### config.mk
export PLATFORM = ihp-sg13g2
export DESIGN_NAME = stdp_synapse_array
export DESIGN_NICKNAME = d
export VERILOG_FILES = /design/src/rtl/stdp_synapse_array.sv
export SDC_FILE = /design/constraint.sdc
export NUM_CORES = 1
export LEC_CHECK = 0
export ABC_AREA = 0
export BUFFER_PORTS_ARGS = -buffer_cell sg13g2_buf_4
export CAP_MARGIN = 20
export CORE_MARGIN = 18
export CORE_UTILIZATION = 65
export DETAILED_ROUTE_END_ITERATION = 12
export GPL_ROUTABILITY_DRIVEN = 1
export PLACE_DENSITY = 0.94
export SLEW_MARGIN = 20
export SYNTH_ARGS = -nofsm -noshare
export SYNTH_HDL_FRONTEND = slang
export SYNTH_HIERARCHICAL = 1
export SYNTH_SLANG_ARGS = --single-unit
### constraint.sdc
create_clock -name clk -period 2.8 [get_ports clk]
set_input_delay 0.28 -clock clk [delete_from_list [all_inputs] [get_ports clk]]
set_output_delay 0.28 -clock clk [all_outputs]
set_load 0.02 [all_outputs]
### src/rtl/stdp_synapse_array.sv
// STDP synapse array: per-channel plastic weights with pair-based traces,
// host write/readback and a registered summed synaptic current.

module stdp_trace #(
    parameter int TRACE_W     = 8,
    parameter int TRACE_INC   = 64,
    parameter int DECAY_SHIFT = 2
) (
    input  logic               clk,
    input  logic               reset_n,
    input  logic               spike,
    output logic [TRACE_W-1:0] trace
);
    localparam logic [TRACE_W:0] INC  = (TRACE_W+1)'(TRACE_INC);
    localparam logic [TRACE_W:0] TMAX = {1'b0, {TRACE_W{1'b1}}};

    logic [TRACE_W:0]   sum;
    logic [TRACE_W-1:0] decay;
    logic [TRACE_W-1:0] trace_nxt;

    always_comb begin
        sum       = {1'b0, trace} + INC;
        decay     = trace >> DECAY_SHIFT;
        trace_nxt = trace;
        if (spike)
            trace_nxt = (sum > TMAX) ? {TRACE_W{1'b1}} : sum[TRACE_W-1:0];
        // small traces still drain to zero once the shift term vanishes
        else if (decay == '0 && trace != '0)
            trace_nxt = trace - TRACE_W'(1);
        else
            trace_nxt = trace - decay;
    end

    always_ff @(posedge clk or negedge reset_n) begin
        if (!reset_n) trace <= '0;
        else          trace <= trace_nxt;
    end
endmodule

module stdp_lane #(
    parameter int WIDTH       = 8,
    parameter int TRACE_W     = 8,
    parameter int TRACE_INC   = 64,
    parameter int DECAY_SHIFT = 2,
    parameter int LTP_SHIFT   = 3,
    parameter int LTD_SHIFT   = 3,
    parameter int W_MIN       = 4,
    parameter int W_MAX       = 127,
    parameter int W_INIT      = 16
) (
    input  logic               clk,
    input  logic               reset_n,
    input  logic               learn_en,
    input  logic               pre_spike,
    input  logic               post_spike,
    input  logic [TRACE_W-1:0] post_trace,
    input  logic               wr_hit,
    input  logic [WIDTH-1:0]   wr_data,
    output logic [WIDTH-1:0]   weight,
    output logic [TRACE_W-1:0] pre_trace,
    output logic               ltp_nz,
    output logic               ltd_nz
);
    // signed working width, at least WIDTH+2, wide enough for any trace delta
    localparam int SW = ((WIDTH > TRACE_W) ? WIDTH : TRACE_W) + 2;

    logic [TRACE_W-1:0]   ltp;
    logic [TRACE_W-1:0]   ltd;
    logic signed [SW-1:0] w_sum;

    function automatic logic [WIDTH-1:0] clamp(input logic signed [SW-1:0] v);
        if (v < $signed(SW'(W_MIN)))      return WIDTH'(W_MIN);
        else if (v > $signed(SW'(W_MAX))) return WIDTH'(W_MAX);
        else                              return v[WIDTH-1:0];
    endfunction

    stdp_trace #(
        .TRACE_W    (TRACE_W),
        .TRACE_INC  (TRACE_INC),
        .DECAY_SHIFT(DECAY_SHIFT)
    ) u_pre_trace (
        .clk    (clk),
        .reset_n(reset_n),
        .spike  (pre_spike),
        .trace  (pre_trace)
    );

    always_comb begin
        ltp    = (learn_en && post_spike) ? (pre_trace >> LTP_SHIFT) : '0;
        ltd    = (learn_en && pre_spike)  ? (post_trace >> LTD_SHIFT) : '0;
        w_sum  = $signed(SW'(weight)) + $signed(SW'(ltp)) - $signed(SW'(ltd));
        ltp_nz = (ltp != '0);
        ltd_nz = (ltd != '0);
    end

    always_ff @(posedge clk or negedge reset_n) begin
        if (!reset_n)
            weight <= WIDTH'(W_INIT);
        else if (wr_hit)
            weight <= clamp($signed(SW'(wr_data)));
        else if (learn_en && (pre_spike || post_spike))
            weight <= clamp(w_sum);
    end
endmodule

module stdp_synapse_array #(
    parameter int N_PRE       = 4,
    parameter int WIDTH       = 8,
    parameter int TRACE_W     = 8,
    parameter int TRACE_INC   = 64,
    parameter int DECAY_SHIFT = 2,
    parameter int LTP_SHIFT   = 3,
    parameter int LTD_SHIFT   = 3,
    parameter int W_MIN       = 4,
    parameter int W_MAX       = 127,
    parameter int W_INIT      = 16,
    localparam int IDX_W      = (N_PRE > 1) ? $clog2(N_PRE) : 1,
    localparam int ISW        = WIDTH + $clog2(N_PRE)
) (
    input  logic               clk,
    input  logic               reset_n,
    input  logic               learn_en,
    input  logic [N_PRE-1:0]   pre_spike,
    input  logic               post_spike,
    input  logic               wr_en,
    input  logic [IDX_W-1:0]   wr_idx,
    input  logic [WIDTH-1:0]   wr_data,
    input  logic [IDX_W-1:0]   rd_idx,
    output logic [WIDTH-1:0]   rd_weight,
    output logic [ISW-1:0]     i_syn,
    output logic               ltp_evt,
    output logic               ltd_evt
);
    logic [N_PRE-1:0][WIDTH-1:0]   weight;
    logic [N_PRE-1:0][TRACE_W-1:0] pre_trace;
    logic [TRACE_W-1:0]            post_trace;
    logic [N_PRE-1:0]              wr_hit;
    logic [N_PRE-1:0]              ltp_nz;
    logic [N_PRE-1:0]              ltd_nz;
    logic [ISW-1:0]                syn_sum;

    stdp_trace #(
        .TRACE_W    (TRACE_W),
        .TRACE_INC  (TRACE_INC),
        .DECAY_SHIFT(DECAY_SHIFT)
    ) u_post_trace (
        .clk    (clk),
        .reset_n(reset_n),
        .spike  (post_spike),
        .trace  (post_trace)
    );

    for (genvar k = 0; k < N_PRE; k++) begin : g_lane
        assign wr_hit[k] = wr_en && (wr_idx == IDX_W'(k));

        stdp_lane #(
            .WIDTH      (WIDTH),
            .TRACE_W    (TRACE_W),
            .TRACE_INC  (TRACE_INC),
            .DECAY_SHIFT(DECAY_SHIFT),
            .LTP_SHIFT  (LTP_SHIFT),
            .LTD_SHIFT  (LTD_SHIFT),
            .W_MIN      (W_MIN),
            .W_MAX      (W_MAX),
            .W_INIT     (W_INIT)
        ) u_lane (
            .clk       (clk),
            .reset_n   (reset_n),
            .learn_en  (learn_en),
            .pre_spike (pre_spike[k]),
            .post_spike(post_spike),
            .post_trace(post_trace),
            .wr_hit    (wr_hit[k]),
            .wr_data   (wr_data),
            .weight    (weight[k]),
            .pre_trace (pre_trace[k]),
            .ltp_nz    (ltp_nz[k]),
            .ltd_nz    (ltd_nz[k])
        );
    end

    // current uses the weights as they stood before this edge's learning
    always_comb begin
        syn_sum = '0;
        for (int k = 0; k < N_PRE; k++)
            if (pre_spike[k]) syn_sum = syn_sum + ISW'(weight[k]);
    end

    always_comb begin
        rd_weight = '0;
        for (int k = 0; k < N_PRE; k++)
            if (rd_idx == IDX_W'(k)) rd_weight = weight[k];
    end

    always_ff @(posedge clk or negedge reset_n) begin
        if (!reset_n) begin
            i_syn   <= '0;
            ltp_evt <= 1'b0;
            ltd_evt <= 1'b0;
        end else begin
            i_syn   <= syn_sum;
            ltp_evt <= |ltp_nz;
            ltd_evt <= |ltd_nz;
        end
    end
endmodule

=== Word-level counts from Yosys, hierarchy flattened ===
Cells that the tools add are included.

* Flip-flop bits (word level): 84
* Latch bits: 0
* Bits in writable memories: 0
* ROM bits: 0
* Input bits: 21
* Output and inout port bits: 20
* Logic and storage cells: 156
* Memories kept: 0

* $add $sub $neg: 26
* $mul: 0
* Divide/modulo/power cells: 0
* $lt $le $gt $ge: 15
* Eq/ne operators: 6
* Shifts and indexed selects: 0
* Mux-type cells: 49
* Bitwise operators: 0
* Reduce and logical (&&, ||, !) cells: 48

{| class="wikitable"
|+ Operators by type and width
! cell !! count
|-
| $mux W8 || 38
|-
| $reduce_bool A8 Y1 || 13
|-
| $add A8 B7 Y9 const B || 5
|-
| $gt A9 B8 Y1 const B || 5
|-
| $gt A10 B8 Y1 const B || 4
|-
| $logic_not A8 Y1 || 5
|-
| $lt A10 B4 Y1 const B || 4
|-
| $mux W5 || 8
|-
| $sub A10 B9 Y10 || 4
|-
| $sub A8 B1 Y8 const B || 5
|-
| $sub A8 B6 Y8 || 5
|-
| $add A8 B8 Y9 || 4
|-
| $add A10 B8 Y10 || 3
|-
| $mux W10 || 3
|-
| $logic_and A1 B1 Y1 || 18
|-
| $eq A2 B2 Y1 const B || 4
|-
| $gt A8 B7 Y1 const B || 1
|-
| $lt A8 B3 Y1 const B || 1
|-
| $reduce_bool A2 Y1 || 4
|-
| $reduce_or A4 Y1 || 2
|-
| $eq A2 B1 Y1 const B || 2
|-
| $logic_not A2 Y1 || 2
|-
| $logic_or A1 B1 Y1 || 4
|}

=== Depth between registers and ports, before layout ===
Gate-level depths: netlist of the first run.

* Depth in word-level cells: 9
* Gate-level depth with buffers: 17
* Depth with buffers taken out: 15

=== By module ===
The synthesis of the first run kept the hierarchy.

{| class="wikitable"
|+ By module, submodules not included
! module !! times used !! cells an instance !! area each (um2) !! sequential area each (um2)
|-
| stdp_lane || 4 || 186 || 2,175.2 || 342.9
|-
| stdp_synapse_array || 1 || 317 || 3,855.3 || 587.9
|-
| stdp_trace (g_lane[0].u_lane.u_pre_trace ...) || 3 || 94 || 1,253.5 || 391.9
|-
| stdp_trace (g_lane[1].u_lane.u_pre_trace) || 1 || 103 || 1,320.7 || 391.9
|-
| stdp_trace (u_post_trace) || 1 || 92 || 1,244.5 || 391.9
|}

=== Least setup slack after synthesis of the first run ===
OpenSTA, ideal clock, no wires.

* Path type: flip-flop to flip-flop
* From: reg g_lane[0].u_lane.weight[1]
* To: reg i_syn[8]
* Library setup time: 0.126 ns
* Arrival: 2.332 ns
* Data required time: 2.674 ns
* Slack: 0.342 ns
* Cell stages (with the launch flop): 17
* Path buffers: 2
* Clock period less this slack: 2.458 ns
* Cells stage by stage: dfrbpq_1 -> buf_8 -> a221oi_1 -> nor3_2 -> a221oi_1 -> a221oi_1 -> buf_4 -> a22oi_1 -> a21oi_2 -> a221oi_1 -> nor2_2 -> mux2_1 -> nor4_2 -> xnor2_1 -> nor2_1 -> a22oi_1 -> xnor2_1

* Longest elaborated chain between the ends: 7

{| class="wikitable"
|+ RTL lines
! what !! line !! source
|-
| start, declared || 59 || <nowiki>output logic [WIDTH-1:0] weight,</nowiki>
|-
| start signal, assigned || 98 || <nowiki>weight <= WIDTH'(W_INIT);</nowiki>
|-
| start signal, assigned || 100 || <nowiki>weight <= clamp($signed(SW'(wr_data)));</nowiki>
|-
| start signal, assigned || 102 || <nowiki>weight <= clamp(w_sum);</nowiki>
|-
| $mux W8 * || 186 || <nowiki>if (pre_spike[k]) syn_sum = syn_sum + ISW'(weight[k]);</nowiki>
|-
| $add A10 B8 Y10 || 186 ||
|-
| $mux W10 * || 186 ||
|-
| $add A10 B8 Y10 || 186 ||
|-
| $mux W10 * || 186 ||
|-
| $add A10 B8 Y10 || 186 ||
|-
| $mux W10 * || 186 ||
|-
| net syn_sum[8] || 140 || <nowiki>logic [ISW-1:0] syn_sum;</nowiki>
|-
| end signal, assigned || 201 || <nowiki>i_syn <= syn_sum;</nowiki>
|-
| end, declared || 130 || <nowiki>output logic [ISW-1:0] i_syn,</nowiki>
|}

The timed path passes the listed nets; every way through them passes the cells marked *.
A chain may end at the register's enable or synchronous reset.

=== Final worst setup path of the first run ===
Same ends and word-level chain as after synthesis.

==> metrics.md, run 1 <==
| Metric | Value |
|---|---|
| Outcome | complete, but fails checks |
| Failing checks | fanout limit, setup timing |
| WL/cell | roughly 26 um |
| Post-Syn Nets | 1559 |
| Boundary Pins | 41 |
| Worst Setup Slack, final | -0.123 ns |
| DP HPWL | 32100 um |
| Vias in the first global route | 10900 |
| Row count | 44 |
| Worst Path Buf+Inv | 2 |
| Initial drt markers | approximately 1000 |
| Die width | 206 um |
| Final Instance Count excl. Fillers | 1682 |
| Final nets | between 1500 and 2000 |
| Post-Place Setup Slack | 0.0273 ns |
| Final core occ | 0.712 |
| Mapped Cells | between 1500 and 2000 |
| Buffers on Ports | 39 |
| First-pass GRT wire length | ~68000 um |
| CTS Buf Count | 17 |
| Synth unique cells | 43 |
| Crit Path Class | reg -> reg |
| Mapped Area | about 19000 um^2 |
| Clk slew on worst S/H paths | ~0.03 ns |
| Worst reg2reg path depth | 16 |
| Fin crit period | around 3 ns |
| Starting Density | 0.668 |
| CTS Buffer Depth | 2 |
| Share of cells above drive strength 1 | 0.0702 |
| Post-synthesis sequential area ratio | 0.208 |
| Largest net degree at the start of global routing | 17 |
| Grt ovf | 0 |
| Crit. path cell count | 16 |
| Gp weighted congestion | 0.526 |
| Root Buffer | buf_8 |
| Wirelength, routed | 43300 um |
| Max-slew violations | 0 |
| Setup TNS Final | -0.252 ns |
| Total power | 10.6 mW |
| Max Cap Viol | 0 |
| Hold slack | 0.203 ns |
| Final setup fails | 4 |
| Initial antenna violation count | 0 |
| Seq cells post-synth | 80 |
| DR DRC count | 0 |
| Diodes inserted | 0 |
| Die height | 206 um |
| Worst hold-check path type | in -> reg |
| Clock Power Share | 0.118 |
| CP Data Arrival Time | 3.10 ns |
| Pre-antenna DRT Iters | 5 |
| Commonest non-fill, non-tap cell in the layout | buf_1 |
| Worst Setup End Kind | flop |
| Cell Int Power | between 5 and 6 mW |
| Max-fanout violation count | 1 |
| Max incr delay on CP | 0.27 ns |
| Clk sinks | 80 |
| Most frequent cells in the layout | buf_1, nand2_1, o21ai_1, nor2_1, a21oi_1 |
| Period utilization | 1.04 |
| NetSw | between 4 and 5 mW |
| Endpoints failing hold | 0 |
| Clk Latency, worst-skew pair | between 0.3 and 0.4 ns |
| # Taps | 0 |
| Critical path cell sequence | a221oi_1, nor3_2, buf_1, a21o_1, a221oi_1, buf_2, nand2_1, a221oi_1, nor4_2, nor3_1, o21ai_1, o21ai_1, a22oi_1, nand2b_1, a22oi_1, xnor2_1 |
| Crit Path Max Fanout | 8 |
| Global Route Usage Sum | 0.131 |
| CP max stage cell | a221oi_1 |
| CTS Hold Buffers Added | 0 |
| Cell Area, Placed | 19200 um^2 |
| H-tree levels | 4 |
| Yosys warns | 12 |
| Antenna Nets Post-Route | 0 |
| Seq pwr share | 0.256 |
| Clock Skews | between 0.005 and 0.006 ns |
| Fillers | between 1000 and 1500 |
| Startpoint Class | flop |
| Switching part of the total power | 0.446 |
| Most frequent cell on the critical path | a221oi_1 |
| Vias | 12400 |
| CTS tree | built |
| Area growth syn-to-layout | 6.61% |
| Actual slew at the worst max-slew pin | 0.624 ns |
| Pwr/cell area | about 530 nW/um^2 |
| Hold Crit Depth | 3 |
| Vias per cell | 7.37 |
| Core Area | 28300 um^2 |
| Lkg Pwr | 651 nW |
| Die ar. | 42600 um^2 |
| Final Cell Area | 20100 um^2 |
| Logic pwr share | 0.626 |
| Peak supply drop | 9.02 mV |
| Fmax | around 340 MHz |
| CP required | 2.97 ns |
| Placed Instances | 1643 |
| Syn Area/Cell | around 12 um^2 |
| Largest delay share family, worst path | compound AO/OA/AOI/OAI gates |
| Slew headroom | 0.751 |
==> tightest hold or removal path: stages <==
cell and delay (ns):
buf_4 0.08, nor3_1 0.04, a21oi_1 0.04
==> final timing paths <==
path | from | to | slack [ns]
min in group asynchronous | reset_n | g_lane[2].u_lane/weight[4] | 0.22
setup reg to reg | g_lane[0].u_lane/weight[1] | i_syn[8] | -0.12
setup / recovery | g_lane[0].u_lane/weight[1] | i_syn[8] | -0.12
hold / removal | wr_data[7] | g_lane[3].u_lane/weight[6] | 0.20
max in group asynchronous | reset_n | g_lane[1].u_lane/u_pre_trace/trace[0] | 1.83
hold reg to reg | g_lane[1].u_lane/u_pre_trace/trace[0] | g_lane[1].u_lane/u_pre_trace/trace[0] | 0.28
==> Yosys cell counts (all sizes together) <==
master / instances / area share
nand2: 177 / 0.070
o21ai: 140 / 0.067
nor2: 137 / 0.053
a21oi: 129 / 0.062
inv: 115 / 0.034
buf: 86 / 0.073
dfrbpq: 80 / 0.21
nand3: 68 / 0.033
a221oi: 67 / 0.052
a22oi: 66 / 0.038
xnor2: 59 / 0.045
nor3: 57 / 0.028
and2: 51 / 0.025
nand2b: 32 / 0.015
nor4: 32 / 0.020
nand3b: 31 / 0.021
mux2: 30 / 0.029
nor2b: 29 / 0.014
a21o: 26 / 0.018
xor2: 26 / 0.020
or2: 23 / 0.012
and3: 21 / 0.014
and4: 19 / 0.015
nand4: 12 / 0.0069
mux4: 8 / 0.016
or3: 7 / 0.0047
or4: 6 / 0.0046
tielo: 4 / 0.0015
==> power groups by stage <==
| stage | sequential, mW | combinational, mW | clock (mW) |
|---|---|---|---|
| floorplan | 2.68 | 5.15 | 0 |
| global placement | 2.68 | 5.91 | 0 |
| detailed placement | 2.70 | 6.15 | 0 |
| CTS | 2.70 | 6.29 | 1.26 |
| global route | 2.76 | 7.19 | 1.30 |
| finish | 2.71 | 6.63 | 1.25 |
==> cell type report <==
class | instances | area (um^2) | area share
multi-input combinational | 1253 | 12900 | 0.642
clock buffer | 17 | 749 | 0.0372
timing repair buffer | 213 | 1870 | 0.0926
tie | 4 | 29.0 | 0.00144
sequential | 80 | 3920 | 0.195
inverter | 115 | 644 | 0.0320
==> repair_timing <==
action,in CTS,in global routing
cloned,0,0
resized for setup,2,6
setup endpoints to repair,2,5
pin swaps,4,10
endpoints found under the hold margin,0,0
setup buffers,5,17
==> registers in the layout, summed over array words and instances (netlist names) <==
signal	flops
ltd_evt	1
ltp_evt	1
u_post_trace/trace	8
i_syn	10
g_lane.u_lane/u_pre_trace/trace	32
g_lane.u_lane/weight	28
==> per-layer routing <==
metal / vias up / global-route usage / wire length [um]
Metal1: 5828 / - / -
Metal2: 5596 / 0.348 / 20000
Metal3: 963 / 0.184 / 17400
Metal4: 12 / 0.0132 / 5780
Metal5: - / 0 / 39
==> logic make-up after synthesis <==
| logic type | count (synthesis) | synth area share |
|---|---|---|
| AND/OR/NAND/NOR | 702 | 0.336 |
| AO/OA/AOI/OAI | 428 | 0.237 |
| buffers and inverters | 201 | 0.108 |
| XOR/XNOR | 85 | 0.0653 |
| flip-flops | 80 | 0.208 |
| multiplexers | 38 | 0.0455 |
| other | 4 | 0.00154 |
(Power assumes the default switching activity.)
==> run 2: changes to the inputs <==
--- a/config.mk
+++ b/config.mk
@@ -6,13 +6,14 @@
 export NUM_CORES = 1
 export LEC_CHECK = 0
 export ABC_AREA = 0
-export BUFFER_PORTS_ARGS = -buffer_cell sg13g2_buf_4
 export CAP_MARGIN = 20
 export CORE_MARGIN = 18
-export CORE_UTILIZATION = 65
+export CORE_UTILIZATION = 67
 export DETAILED_ROUTE_END_ITERATION = 12
+export DONT_BUFFER_PORTS = 1
 export GPL_ROUTABILITY_DRIVEN = 1
-export PLACE_DENSITY = 0.94
+export PLACE_DENSITY = 0.95
+export REMOVE_ABC_BUFFERS = 1
 export SLEW_MARGIN = 20
 export SYNTH_ARGS = -nofsm -noshare
 export SYNTH_HDL_FRONTEND = slang
==> run 2 against run 1 <==
  * The flow still finishes with violations (fanout limit, setup timing)
  * Flip-flop and latch count is the same
  * Hold slack worse by 0.12 ns
  * Die area shrank 2.5%
  * First-iteration DRC count is 15% higher
  * Highest routed layer unchanged
  * Sequential power about the same
  * Global-route usage shrank 0.32 points
  * Non-clock buffer count fell by 104
==> metrics.md, run 2 (synthesis results as in run 1) <==
| Metric | Value |
|---|---|
| Outcome | complete, but fails checks |
| Failing checks | fanout limit, setup timing |
| Gp weighted congestion | 0.496 |
| Final Cell Area | 19100 um^2 |
| WL/cell | 26.6 um |
| Clock Power Share | 0.120 |
| Worst reg2reg setup slack | -0.003 ns |
| CP Data Arrival Time | about 3.0 ns |
| Worst Setup End Kind | flop |
| Seq pwr share | 0.263 |
| Diodes inserted | 0 |
| WL Metal2 | 19800 um |
| FF-to-FF End | i_syn[8] |
| Initial drt markers | 1154 |
| Root Buffer | buf_8 |
| Final nets | about 1600 |
| Max-fanout violation count | 1 |
| Actual slew at the worst max-slew pin | 0.707 ns |
| Largest net degree at the start of global routing | 81 |
| Row count | 44 |
| CTS Hold Buffers Added | 0 |
| Clk Latency, worst-skew pair | between 0.3 and 0.4 ns |
| Worst reg2reg path depth | 17 |
| Fmax | 357 MHz |
| Placed Instances | 1537 |
| Startpoint Class | flop |
| Antenna Nets Post-Route | 0 |
| Clk slew on worst S/H paths | around 0.030 ns |
| Vias | 12200 |
| Crit Reg-Reg Startpoint | g_lane[0].u_lane/weight[0] |
| Slew headroom | 0.718 |
| Lkg Pwr | about 670 nW |
| Starting Density | 0.678 |
| H-tree levels | 4 |
| Clock Skews | 0.00791 ns |
| Area growth syn-to-layout | 1.11% |
| Max Cap Viol | 0 |
| Endpoints failing hold | 0 |
| Final Instance Count excl. Fillers | roughly 1600 |
| Top flop regs | g_lane.u_lane/u_pre_trace/trace x32, g_lane.u_lane/weight x28, i_syn x10 |
| Logic pwr share | 0.617 |
| Final setup fails | 1 |
| Setup TNS Final | -0.00288 ns |
| Buffers on Ports | 0 |
| Fillers | 1320 |
| Pre-antenna DRT Iters | 5 |
| Vias in the first global route | 10600 |
| # Taps | 0 |
| Switching part of the total power | 0.445 |
| Total power | 10.4 mW |
| Die ar. | 41600 um^2 |
| Worst hold-check path type | in -> async |
| CTS tree | built |
| CP required | 2.97 ns |
| Final core occ | 0.685 |
| Initial antenna violation count | 0 |
| Share of cells above drive strength 1 | 0.0507 |
| Die width | between 200 and 250 um |
| Crit Path Max Fanout | 7 |
| Global Route Usage Sum | 0.128 |
| Max reg flops | 32 |
| CTS Buf Count | 17 |
| Metal4 WL | 5290 um |
| Largest Register | g_lane.u_lane/u_pre_trace/trace |
| First-pass GRT wire length | roughly 65000 um |
| Vias per cell | 7.71 |
| Boundary Pins | around 40 |
| Commonest non-fill, non-tap cell in the layout | nand2_1 |
| CTS Buffer Depth | 2 |
| Wirelength, routed | 41900 um |
| Peak supply drop | 7.31 mV |
| Grt ovf | 0 |
| NetSw | about 4.6 mW |
| Clk sinks | 80 |
| Cell Area, Placed | 18100 um^2 |
| Cell Int Power | 5.76 mW |
| DP HPWL | 29400 um |
| Metal3 WL post-DR | 16600 um |
| Max-slew violations | 0 |
| Worst Setup Slack, final | -0.00288 ns |
| Die height | 204 um |
| Most frequent cells in the layout | nand2_1, o21ai_1, nor2_1, a21oi_1, inv_1 |
| Core Area | between 20000 and 30000 um^2 |
| Pwr/cell area | 544 nW/um^2 |
| Fin crit period | 2.80 ns |
| Period utilization | 1.00 |
| Crit Path Class | reg -> reg |
| DR DRC count | 0 |
-- run 2: cell types whose count changed in the layout (fill, tap and decap cells not counted), sizes merged --
cell and delta:
buf -104
-- run 2: final cells by class --
cell class | count | area [um^2] | area share
Clock buffer | 17 | 749 | 0.0392
Timing Repair Buffer | 109 | 809 | 0.0424
Tie cell | 4 | 29.0 | 0.00152
Inverter | 115 | 646 | 0.0338
Sequential cell | 80 | 3920 | 0.205
Multi-Input combinational cell | 1253 | 12900 | 0.678
-- run 2: worst max-delay path by stage --
stage	start	to	slack, ns
after detailed placement	g_lane[1].u_lane/weight[0]	i_syn[8]	0.02
after global placement	g_lane[0].u_lane/weight[1]	i_syn[8]	0.27
after floorplan	g_lane[0].u_lane/weight[1]	i_syn[8]	0.13
after global routing	g_lane[0].u_lane/weight[1]	i_syn[8]	-0.11
after CTS	g_lane[0].u_lane/weight[1]	i_syn[7]	0.009
final	g_lane[0].u_lane/weight[0]	i_syn[8]	-0.003
-- run 2: critical path, stage by stage (launching register included) --
cell	delay, ns
dfrbpq_2	0.21
a22oi_1	0.25
buf_1	0.15
o21ai_1	0.07
a21o_1	0.13
a221oi_1	0.24
a22oi_1	0.18
a21oi_2	0.16
buf_1	0.10
buf_1	0.08
xnor2_1	0.09
nand2_1	0.08
xor2_1	0.14
o21ai_1	0.23
a22oi_1	0.14
nand2b_2	0.15
a22oi_1	0.15
xnor2_1	0.12
-- run 2: through the flow --
step	setup slack (ns)	hold WS [ns]
floorplan	0.127	0.317
CTS	0.00912	0.0818
finish	-0.00288	0.0799
global placement	0.272	0.318
global route	-0.107	0.0808
detailed placement	0.0179	0.324
-- run 2: repair_timing --
item | CTS | global route
resized for setup | 1 | 14
pin swaps | 1 | 19
setup buffers | 2 | 22
setup endpoints to repair | 2 | 5
-- run 2: power groups by stage --
stage | Combinational (mW) | Clock [mW] | Sequential [mW]
after detailed placement | 5.87 | 0 | 2.73
after global routing | 6.95 | 1.30 | 2.79
after floorplan | 4.38 | 0 | 2.81
after global placement | 5.58 | 0 | 2.71
after CTS | 5.99 | 1.26 | 2.72
final | 6.40 | 1.25 | 2.74
-- run 2: metal layers --
layer,vias up,global-route usage,part of all wire
Metal2,5516,0.340,0.47
Metal3,991,0.181,0.40
Metal1,5624,-,-
Metal4,35,0.0105,0.13
Metal5,-,0.000251,0.0068
==> run 3: changes to the inputs <==
--- a/config.mk
+++ b/config.mk
@@ -8,14 +8,13 @@
 export ABC_AREA = 0
 export CAP_MARGIN = 20
 export CORE_MARGIN = 18
-export CORE_UTILIZATION = 67
+export CORE_UTILIZATION = 66
 export DETAILED_ROUTE_END_ITERATION = 12
 export DONT_BUFFER_PORTS = 1
 export GPL_ROUTABILITY_DRIVEN = 1
-export PLACE_DENSITY = 0.95
+export PLACE_DENSITY = 0.94
 export REMOVE_ABC_BUFFERS = 1
 export SLEW_MARGIN = 20
 export SYNTH_ARGS = -nofsm -noshare
 export SYNTH_HDL_FRONTEND = slang
-export SYNTH_HIERARCHICAL = 1
 export SYNTH_SLANG_ARGS = --single-unit
==> run 3 against run 2 <==
  * The flow finishes with violations (fanout limit)
  * Via count is 23% lower
  * Power is 7.4% lower
  * Register-to-register slack better by 0.14 ns
  * Area after synthesis is 14% lower
  * Die area is 11% lower
  * Final cell count is 17% lower
  * Largest cell class unchanged
  * Sequential power is 6% higher
  * Flip-flop and latch count stayed put
  * Worst setup slack better by 0.14 ns
  * First-iteration DRC count is 25% lower
  * Hold slack worse by 0.013 ns
  * Synthesized cell count is 12% lower
==> metrics.md, run 3 <==
| Metric | Value |
|---|---|
| Crit Path Max Fanout | 8 |
| Vias per cell | roughly 7 |
| CTS Hold Buffers Added | 0 |
| Hold Path End | g_lane[2].u_lane.u_pre_trace.trace[1] |
| Top flop regs | g_lane.u_lane.u_pre_trace.trace x32, g_lane.u_lane.weight x28, i_syn x10 |
| Crit Path Class | reg -> reg |
| Wirelength, routed | 34700 um |
| Starting Density | 0.670 |
| Seq cells post-synth | 80 |
| Global Route Usage Sum | 0.125 |
| Post-synthesis mux area share | 0.0365 |
| CTS tree | built |
| Startpoint Class | flop |
| Largest Register | g_lane.u_lane.u_pre_trace.trace |
| First-pass GRT wire length | approximately 55000 um |
| Worst Setup End Kind | flop |
| Worst reg2reg setup slack | between 0.1 and 0.15 ns |
| Outcome | complete, but fails checks |
| Gp weighted congestion | 0.536 |
| Row count | 41 |
| Core Area | between 20000 and 25000 um^2 |
| Most common cell in the synthesized netlist | o21ai_1 |
| Post-synthesis sequential area ratio | 0.241 |
| Synth unique cells | 37 |
| # Taps | 0 |
| Vias | roughly 9400 |
| CTS Buffer Depth | 2 |
| Max Cap Viol | 0 |
| FF-to-FF End | i_syn[7] |
| Clock Skews | 0.00504 ns |
| Fillers | between 1000 and 1500 |
| DP HPWL | 25800 um |
| Synth top area share | 0.241 |
| Grt ovf | 0 |
| Syn Area/Cell | 12.0 um^2 |
| Share of cells above drive strength 1 | 0.0245 |
| Endpoints failing hold | 0 |
| Final core occ | 0.678 |
| Diodes inserted | 0 |
| Max-slew violations | 0 |
| Max reg flops | 32 |
| Pwr/cell area | 585 nW/um^2 |
| DR DRC count | 0 |
| Clk Latency, worst-skew pair | 0.30 ns |
| Placed Instances | 1281 |
| CTS Buf Count | 17 |
| Hold Crit Start | pre_spike[2] |
| Root Buffer | buf_8 |
| Pre-antenna DRT Iters | 5 |
| Mapped Cells | approximately 1400 |
| Period utilization | 0.950 |
| Hold Crit Depth | 1 |
| Boundary Pins | 41 |
| Yosys warns | 1 |
| Fmax | 376 MHz |
| Crit Reg-Reg Startpoint | g_lane[0].u_lane.weight[1] |
| Lkg Pwr | 576 nW |
| Buffers on Ports | 0 |
| Fin crit period | 2.66 ns |
| Worst hold-check path type | in -> reg |
| Most used DFF post-synth | dfrbpq_1 |
| Mapped Area | around 16000 um^2 |
| CP required | 2.98 ns |
| Antenna Nets Post-Route | 0 |
| CP Data Arrival Time | 2.84 ns |
| Clk sinks | 80 |
| Complex-gate fraction of the synthesized area | 0.225 |
| Failing checks | fanout limit |
| Initial drt markers | 861 |
| Vias in the first global route | around 8500 |
| Largest net degree at the start of global routing | 81 |
| Commonest non-fill, non-tap cell in the layout | o21ai_1 |
| Setup TNS Final | 0 ns |
| Actual slew at the worst max-slew pin | 0.573 ns |
| Peak supply drop | roughly 9.3 mV |
| Die width | 193 um |
| Worst Setup Slack, final | ~0.14 ns |
| Final nets | 1331 |
| Die ar. | between 30000 and 40000 um^2 |
| Most frequent cells in the layout | o21ai_1, nand2_1, a21oi_1, nor2_1, xnor2_1 |
| Final setup fails | 0 |
| Final Instance Count excl. Fillers | roughly 1300 |
| Largest family of logic cells by synthesized area | simple AND/OR/NAND/NOR gates |
| Max-fanout violation count | 1 |
| Worst reg2reg path depth | 16 |
| Slew headroom | 0.772 |
| Post-synth top cells | o21ai_1, nand2_1, a21oi_1, nor2_1, buf_1 |
| Die height | between 150 and 200 um |
| Clk slew on worst S/H paths | 0.03 ns |
| Largest cells by area after synthesis | dfrbpq_1, o21ai_1, xnor2_1, a21oi_1, nand2_1 |
| Simple-Gate Fraction of Synth Area | 0.310 |
| XOR/XNOR Fraction of Synth Area | 0.0965 |
| WL/cell | 26.5 um |
| Area growth syn-to-layout | 1.21% |
| H-tree levels | 4 |
| Initial antenna violation count | 0 |
| Cell accounting for the most synthesized area | dfrbpq_1 |
| Post-Place Setup Slack | around 0.11 ns |
==> run 3: worst max path at each step <==
stage	depth (start not counted)	to	slack [ns]	startpoint
6_report	16	i_syn[7]	0.14	g_lane[0].u_lane.weight[1]
5_1_grt	14	i_syn[7]	-0.02	g_lane[0].u_lane.weight[1]
4_1_cts	14	i_syn[7]	0.11	g_lane[0].u_lane.weight[1]
3_5_place_dp	14	i_syn[7]	0.11	g_lane[0].u_lane.weight[1]
3_3_place_gp	14	i_syn[7]	0.23	g_lane[0].u_lane.weight[1]
2_1_floorplan	13	i_syn[7]	0.16	g_lane[0].u_lane.weight[1]
==> run 3: kinds of logic (layout without fill, tap and decap cells) <==
logic type | Yosys count | count (layout)
xor+xnor | 108 | 108
mux | 25 | 25
flops | 80 | 80
other cells | 1 | 2
compound gates | 366 | 366
simple gates | 571 | 571
buf+inv | 199 | 156
==> run 3: worst max-delay path: stages, from the launching register on <==
cell and delay (ns):
dfrbpq_1 0.29, buf_2 0.17, buf_1 0.14, nor2b_1 0.05, mux2_1 0.13, nor4_1 0.22
nor3_1 0.11, a21o_2 0.19, nand3_1 0.11, a21oi_2 0.10, o21ai_1 0.26, mux2_1 0.22
nand4_1 0.06, buf_1 0.14, nor2_1 0.06, a221oi_1 0.14, and3_1 0.14
==> run 3: cell type report <==
class | count | area, um^2 | area share
multi-input cells | 1070 | 10800 | 0.659
tie cells | 2 | 14.5 | 0.000883
clock buffers | 17 | 749 | 0.0456
flip-flops and latches | 80 | 3920 | 0.238
repair buffers | 80 | 593 | 0.0361
inverters | 59 | 321 | 0.0195
==> run 3: power breakdown <==
group	internal [mW]	switching, mW
clock	0.855	0.392
sequential	2.36	0.541
combinational	2.30	3.17
total	5.51	4.11
==> run 3: metrics by stage <==
stage,hold slack [ns],power [mW],area [um^2]
after detailed placement,0.316,8.06,15600
after floorplan,0.282,6.81,15100
after global placement,0.298,7.82,15600
after global routing,0.0368,10.3,16400
final,0.0671,9.62,16400
after CTS,0.0476,9.37,16400
==> run 3: routing by layer <==
layer   global-route usage  wire [um]  vias up
Metal1                   -          -     4618
Metal2               0.310      16500     4199
Metal3               0.194      15100      553
Metal4             0.00853       3020       14
Metal5                   0        120        -
==> run 3: timing repair <==
action	in CTS	in global routing
resized for setup	0	2
setup endpoints to repair	0	3
setup buffers	0	10
